<file path="src/rtl/cnn_loadseq_pkg.sv">
// Shared definitions for the CNN layer load sequencer: accelerator region map,
// FSM state and operand phase encodings.
package cnn_loadseq_pkg;

  localparam logic [31:0] RESULT_BASE    = 32'hd000_0000;
  localparam logic [31:0] IMAGE_SET_BASE = 32'hd111_0000;
  localparam logic [31:0] INTERRUPT_BASE = 32'hd222_0000;
  localparam logic [31:0] WEIGHT_BASE    = 32'hd333_0000;
  localparam logic [31:0] BIAS_BASE      = 32'hd444_0000;
  localparam logic [31:0] PIXEL_BASE     = 32'hd555_0000;

  typedef enum logic [2:0] {
    S_IDLE,
    S_RD,
    S_WR,
    S_GAP,
    S_WAIT_IRQ,
    S_DONE
  } state_t;

  typedef enum logic [1:0] {
    PH_WEIGHT,
    PH_BIAS,
    PH_PIXEL
  } phase_t;

  function automatic logic [31:0] region_base(input phase_t ph);
    case (ph)
      PH_WEIGHT: region_base = WEIGHT_BASE;
      PH_BIAS:   region_base = BIAS_BASE;
      default:   region_base = PIXEL_BASE;
    endcase
  endfunction

endpackage

</file>
<file path="src/rtl/loadseq_word_counter.sv">
// Up-counter with synchronous clear/enable and a compare against a runtime
// terminal value; used for the word, gap and watchdog counts.
module loadseq_word_counter #(
  parameter int W = 16
) (
  input  logic         clk,
  input  logic         rst,
  input  logic         clr,
  input  logic         en,
  input  logic [W-1:0] terminal,
  output logic [W-1:0] count,
  output logic         tc
);

  logic [W-1:0] count_q;
  logic [W-1:0] count_d;

  always_comb begin
    count_d = count_q;
    if (clr) begin
      count_d = '0;
    end else if (en) begin
      count_d = count_q + 1'b1;
    end
  end

  always_ff @(posedge clk) begin
    if (rst) begin
      count_q <= '0;
    end else begin
      count_q <= count_d;
    end
  end

  assign count = count_q;
  assign tc    = (count_q == terminal);

endmodule

</file>
<file path="src/rtl/cnn_load_sequencer.sv">
// Streams weights, biases and pixels from the source memory into the
// accelerator slave port, then waits for its interrupt. Optional watchdog:
// define LOADSEQ_TIMEOUT_EN.
module cnn_load_sequencer
  import cnn_loadseq_pkg::*;
#(
  parameter int WEIGHT_WORDS   = 792,
  parameter int BIAS_WORDS     = 16,
  parameter int PIXEL_WORDS    = 6144,
  parameter int GAP            = 3,
  parameter int SRC_AW         = 16,
  parameter int TIMEOUT_CYCLES = 40000
) (
  input  logic              clk,
  input  logic              rst,
  input  logic              start,
  output logic              busy,
  output logic              done,
  output logic              timeout,
  output logic              src_rd_en,
  output logic [SRC_AW-1:0] src_addr,
  input  logic [31:0]       src_rdata,
  output logic [31:0]       awaddr,
  output logic              awvalid,
  output logic [31:0]       wdata,
  output logic              wvalid,
  input  logic              interrupt_signal
);

  localparam bit                HAS_GAP   = (GAP > 0);
  localparam logic [3:0]        GAP_LAST  = 4'(GAP - 1);
  localparam logic [SRC_AW-1:0] BIAS_IDX  = SRC_AW'(WEIGHT_WORDS);
  localparam logic [SRC_AW-1:0] PIXEL_IDX = SRC_AW'(WEIGHT_WORDS + BIAS_WORDS);

  state_t state_q, state_d;
  phase_t phase_q, phase_d;
  logic   last_q, last_d;
  logic   busy_q, busy_d;
  logic   done_q, done_d;
  logic   rd_en_q, rd_en_d;
  logic   wvalid_q, wvalid_d;

  logic              wcnt_clr, wcnt_en, wcnt_tc;
  logic [SRC_AW-1:0] wcnt, wcnt_last, phase_idx;
  logic              gcnt_clr, gcnt_en, gcnt_tc;
  logic [3:0]        gcnt;

  always_comb begin
    wcnt_last = SRC_AW'(PIXEL_WORDS - 1);
    phase_idx = PIXEL_IDX;
    case (phase_q)
      PH_WEIGHT: begin
        wcnt_last = SRC_AW'(WEIGHT_WORDS - 1);
        phase_idx = '0;
      end
      PH_BIAS: begin
        wcnt_last = SRC_AW'(BIAS_WORDS - 1);
        phase_idx = BIAS_IDX;
      end
      default: ;
    endcase
  end

  loadseq_word_counter #(.W(SRC_AW)) u_word_cnt (
    .clk(clk), .rst(rst), .clr(wcnt_clr), .en(wcnt_en),
    .terminal(wcnt_last), .count(wcnt), .tc(wcnt_tc)
  );

  loadseq_word_counter #(.W(4)) u_gap_cnt (
    .clk(clk), .rst(rst), .clr(gcnt_clr), .en(gcnt_en),
    .terminal(GAP_LAST), .count(gcnt), .tc(gcnt_tc)
  );

`ifdef LOADSEQ_TIMEOUT_EN
  logic        timeout_q, timeout_d;
  logic        wd_clr, wd_en, wd_tc;
  logic [31:0] wd_cnt;

  loadseq_word_counter #(.W(32)) u_wd_cnt (
    .clk(clk), .rst(rst), .clr(wd_clr), .en(wd_en),
    .terminal(32'(TIMEOUT_CYCLES - 1)), .count(wd_cnt), .tc(wd_tc)
  );
`endif

  always_comb begin
    state_d  = state_q;
    phase_d  = phase_q;
    last_d   = last_q;
    busy_d   = busy_q;
    done_d   = 1'b0;
    rd_en_d  = 1'b0;
    wvalid_d = 1'b0;
    wcnt_clr = 1'b0;
    wcnt_en  = 1'b0;
    gcnt_clr = 1'b0;
    gcnt_en  = 1'b0;
`ifdef LOADSEQ_TIMEOUT_EN
    timeout_d = timeout_q;
    wd_clr    = 1'b0;
    wd_en     = 1'b0;
`endif
    case (state_q)
      S_IDLE: begin
        if (start) begin
          state_d  = S_RD;
          rd_en_d  = 1'b1;
          busy_d   = 1'b1;
          phase_d  = PH_WEIGHT;
          last_d   = 1'b0;
          wcnt_clr = 1'b1;
`ifdef LOADSEQ_TIMEOUT_EN
          timeout_d = 1'b0;
`endif
        end
      end
      S_RD: begin
        state_d  = S_WR;
        wvalid_d = 1'b1;
      end
      S_WR: begin
        // last_d marks that the final pixel has just gone out
        if (wcnt_tc) begin
          wcnt_clr = 1'b1;
          if (phase_q == PH_WEIGHT) phase_d = PH_BIAS;
          else                      phase_d = PH_PIXEL;
          if (phase_q == PH_PIXEL)  last_d  = 1'b1;
        end else begin
          wcnt_en = 1'b1;
        end
        if (HAS_GAP) begin
          state_d  = S_GAP;
          gcnt_clr = 1'b1;
        end else if (wcnt_tc && phase_q == PH_PIXEL) begin
          state_d = S_WAIT_IRQ;
`ifdef LOADSEQ_TIMEOUT_EN
          wd_clr = 1'b1;
`endif
        end else begin
          state_d = S_RD;
          rd_en_d = 1'b1;
        end
      end
      S_GAP: begin
        if (gcnt_tc) begin
          if (last_q) begin
            state_d = S_WAIT_IRQ;
`ifdef LOADSEQ_TIMEOUT_EN
            wd_clr = 1'b1;
`endif
          end else begin
            state_d = S_RD;
            rd_en_d = 1'b1;
          end
        end else begin
          gcnt_en = 1'b1;
        end
      end
      S_WAIT_IRQ: begin
        if (interrupt_signal) begin
          state_d = S_DONE;
          done_d  = 1'b1;
          busy_d  = 1'b0;
`ifdef LOADSEQ_TIMEOUT_EN
        end else if (wd_tc) begin
          state_d   = S_DONE;
          done_d    = 1'b1;
          busy_d    = 1'b0;
          timeout_d = 1'b1;
        end else begin
          wd_en = 1'b1;
`endif
        end
      end
      S_DONE:  state_d = S_IDLE;
      default: state_d = S_IDLE;
    endcase
  end

  always_ff @(posedge clk) begin
    if (rst) begin
      state_q  <= S_IDLE;
      phase_q  <= PH_WEIGHT;
      last_q   <= 1'b0;
      busy_q   <= 1'b0;
      done_q   <= 1'b0;
      rd_en_q  <= 1'b0;
      wvalid_q <= 1'b0;
`ifdef LOADSEQ_TIMEOUT_EN
      timeout_q <= 1'b0;
`endif
    end else begin
      state_q  <= state_d;
      phase_q  <= phase_d;
      last_q   <= last_d;
      busy_q   <= busy_d;
      done_q   <= done_d;
      rd_en_q  <= rd_en_d;
      wvalid_q <= wvalid_d;
`ifdef LOADSEQ_TIMEOUT_EN
      timeout_q <= timeout_d;
`endif
    end
  end

  // Read data arrives the cycle after the read, so wdata passes straight through.
  assign busy      = busy_q;
  assign done      = done_q;
  assign src_rd_en = rd_en_q;
  assign src_addr  = rd_en_q ? (phase_idx + wcnt) : '0;
  assign awvalid   = wvalid_q;
  assign wvalid    = wvalid_q;
  assign awaddr    = wvalid_q ? region_base(phase_q) : 32'h0;
  assign wdata     = wvalid_q ? src_rdata : 32'h0;
`ifdef LOADSEQ_TIMEOUT_EN
  assign timeout   = timeout_q;
`else
  assign timeout   = 1'b0;
`endif

endmodule

</file>
<file path="config.mk">
export PLATFORM = ihp-sg13g2
export DESIGN_NAME = cnn_load_sequencer
export DESIGN_NICKNAME = d
export VERILOG_FILES = /design/src/rtl/cnn_loadseq_pkg.sv /design/src/rtl/loadseq_word_counter.sv /design/src/rtl/cnn_load_sequencer.sv
export SDC_FILE = /design/constraint.sdc
export NUM_CORES = 1
export LEC_CHECK = 0
export BUFFER_PORTS_ARGS = -buffer_cell sg13g2_buf_2
export CORE_MARGIN = 20
export CORE_UTILIZATION = 50
export DETAILED_ROUTE_END_ITERATION = 8
export GPL_ROUTABILITY_DRIVEN = 0
export PLACE_DENSITY = 0.83
export SLEW_MARGIN = 20
export SYNTH_ARGS = -nofsm -noshare
export SYNTH_HDL_FRONTEND = slang
export SYNTH_HIERARCHICAL = 1
export SYNTH_SLANG_ARGS = --single-unit
</file>
<file path="constraint.sdc">
create_clock -name clk -period 5.8 [get_ports clk]
set_input_delay 1.16 -clock clk [delete_from_list [all_inputs] [get_ports clk]]
set_output_delay 1.16 -clock clk [all_outputs]
set_load 0.005 [all_outputs]
</file>
==> impl_metrics.csv <==
group,metric,value,unit
die,core_area,8010,um^2
worst_setup_path,cp_cell_sequence,"o21ai_1 -> o21ai_1 -> a21oi_2 -> nor4_1 -> mux2_1 -> buf_2",
timing,setup_tns,0,ps
power,power_density,81.9,nW/um^2
place,hpwl,8730,um
clock_tree,clk_pin_slew,40,ps
clock_tree,ctsResizeCount,0,
drt,route.detailed.drc,0,
grt,grt_antenna_before_repair,0,
hold_path,min_to,"busy",
power,cellLeakagePower,178,nW
clock_tree,postCtsSetupBuffers,0,
flow_run,cap_violations,0,
worst_setup_path,timing.rr.end,"u_word_cnt/count[9]",
drt,drt_iter0_drc,123,
drt,wl_metal4,191,um
drt,dr_wl_metal3,5040,um
synth,synth_area_leaders,"dfrbpq_1 (34%), xnor2_1 (11%), and2_1 (10%)",
drt,wirelength,10200,um
grt,grt_max_degree,9,
worst_setup_path,reg2reg_depth,12,
clock_tree,htreeDepth,3,
finish,diodes,0,
synth,synth_most_common_cell,"and2_1",
timing,min_period_over_period,47.2,%
die,fp-row-count,23,
worst_setup_path,critPathKind,"reg2out",
timing,relSlewSlack,85.9,%
timing,final-setup-viol-count,0,
clock_tree,hold_buffers,0,
grt,grt_usage,7.77,%
synth,synth_top_area_share,34.3,%
timing,worst_pin_slew,354,ps
drt,dr.max_layer_used,"Metal4",
synth,syn_area_per_cell,13.5,um^2
drt,dr.pass1.iters,4,
worst_setup_path,cp.arrival,1570,ps
worst_setup_path,rr_startpoint,"phase_q[1]",
power,peakVddDrop,0.00173,V
die,start_util,53.4,%
hold_path,holdPathStages,2,
timing,hold_viol,0,
synth,ys.flop_type,"dfrbpq_1",
timing,period_minus_slack,2730,ps
hold_path,hold_path_startpoint,"busy",
die,dieArea,17600,um^2
finish,fillers,427,
place,io_buffers,100,
worst_setup_path,timing.critical_path.required,4640,ps
timing,fin_worst_skew,3.82,ps
clock_tree,root_buffer,"buf_4",
drt,wire_per_inst,22.2,um
drt,ant_nets,0,
place,post_dp_cell_area,5400,um^2
clock_tree,cts_buffers,9,
finish,final_layout_size_suffix_gt1_share,25.1,%
worst_setup_path,max_stage_delay,270,ps
grt,grt_pass1_wl,15100,um
worst_setup_path,slowest_stage,"dfrbpq_1",
synth,netlist_instances,318,
synth,yosysWarnings,5,
timing,rsz0062_at_grt,"no",
drt,wl_metal2,5020,um
worst_setup_path,crit_top_cell,"o21ai_1",
clock_tree,cts_sinks,30,
clock_tree,cts_tree,"done",
timing,drv_slew,0,
die,die_height,133,um
worst_setup_path,cp_max_fo,8,
status,status,"completed",
timing,clock.fmax,366,MHz
finish,final_cell_area,5540,um^2
synth,yosys.area.top_type,"dfrbpq_1",
worst_setup_path,critPathLaunchType,"flip-flop",
power,power,454,uW
drt,routed-via-count,2320,
worst_setup_path,r2r_slack,3390,ps
finish,finalNetCount,498,
grt,first_global_vias,2233,
clock_tree,cts_buffer_depth,2,
grt,globalRouteOverflowTotal,0,
hold_path,hp-class,"reg2reg",
timing,drv_fanout,0,
worst_setup_path,end_kind,"primary output",
synth,ys_seq_area_share,34.3,%
synth,synth_seq_cells,30,
drt,vias_per_cell,5.02,
die,dieWidth,133,um
synth,ys_types,32,
finish,syn2layout_area_growth,29.5,%
synth,synthTopCellsByCount,"and2_1 (48), buf_1 (42), xnor2_1 (31)",
clock_tree,insertion_delay,220,ps
die,nWellTaps,0,
die,num_io_pins,122,
synth,syn-cell-area,4280,um^2
-- power breakdown --
group          internal, mW  switching, mW
logic                0.0259         0.0323
clock network        0.0576         0.0487
registers             0.285        0.00376
total                 0.369         0.0848
-- per-layer routing --
layer | track usage [%] | up-vias
Metal2 | 19.1 | 1016
Metal4 | 0 | 0
Metal5 | 0 | -
Metal1 | - | 1261
Metal3 | 12.8 | 43
-- logic make-up after synthesis --
family	after synthesis	synth area share, %
flip-flops	30	34.3
buffers and inverters	57	9.67
multiplexers	5	2.12
AO/OA/AOI/OAI	26	6.06
XOR/XNOR	43	14.6
AND/OR/NAND/NOR	153	32.6
other	4	0.678
-- final cells by class --
cell class | instances | area, um^2 | share of cell area (%)
Multi-Input combinational cell | 227 | 2370 | 42.7
Sequential cell | 30 | 1470 | 26.5
Timing Repair Buffer | 119 | 1050 | 18.8
Tie cell | 62 | 450 | 8.12
Clock buffer | 9 | 131 | 2.36
Inverter | 13 | 70.8 | 1.28
Clock inverter | 2 | 10.9 | 0.196
-- cell usage in the layout (no fill, tap or decap), drive strengths merged --
cell | synthesis | routed
a21oi | 14 | 14
a221oi | 3 | 3
a22oi | 1 | 1
and2 | 48 | 48
and3 | 2 | 2
buf | 44 | 128
dfrbpq | 30 | 30
inv | 13 | 15
mux2 | 5 | 5
nand2 | 15 | 15
nand2b | 4 | 4
nand3 | 9 | 9
nand3b | 1 | 1
nand4 | 8 | 8
nor2 | 29 | 29
nor2b | 6 | 6
nor3 | 16 | 16
nor4 | 9 | 9
o21ai | 8 | 8
or2 | 3 | 3
or3 | 3 | 3
tiehi | 3 | 34
tielo | 1 | 28
xnor2 | 31 | 31
xor2 | 12 | 12
-- registers in the layout, summed over array words and instances (netlist names) --
signal and flops:
phase_q 2, last_q 1, done 1, busy 1, src_rd_en 1, u_word_cnt/count 16, state_q 3, awvalid 1
u_gap_cnt/count 4
-- worst max-delay path, delay by kind of cell (launching register included) --
kind / cells / cell delay [ps]
AO/OA/AOI/OAI: 3 / 570
flip-flops: 1 / 270
AND/OR/NAND/NOR: 1 / 230
multiplexers: 1 / 200
buffers and inverters: 1 / 80
-- worst max path at each step --
stage	cells past startpoint	from	slack, ps	end
floorplan	1	src_rdata[0]	3400	wdata[0]
global placement	3	src_rdata[6]	3270	wdata[6]
detailed placement	3	src_rdata[24]	3260	wdata[24]
CTS	6	u_word_cnt/count[4]	3040	src_addr[14]
global route	6	u_word_cnt/count[4]	2920	src_addr[15]
finish	6	phase_q[0]	3070	src_addr[15]
-- through the flow --
step | std cells | util (%) | hold WS [ps] | setup WS [ps]
floorplan | 376 | - | 300 | 3400
global placement | 451 | 67.4 | 313 | 3270
detailed placement | 451 | 67.4 | 332 | 3260
CTS | 462 | 69.2 | 345 | 3040
global route | 462 | 69.2 | 375 | 2920
finish | 462 | 69.2 | 341 | 3070
(Power assumes the default switching activity.)
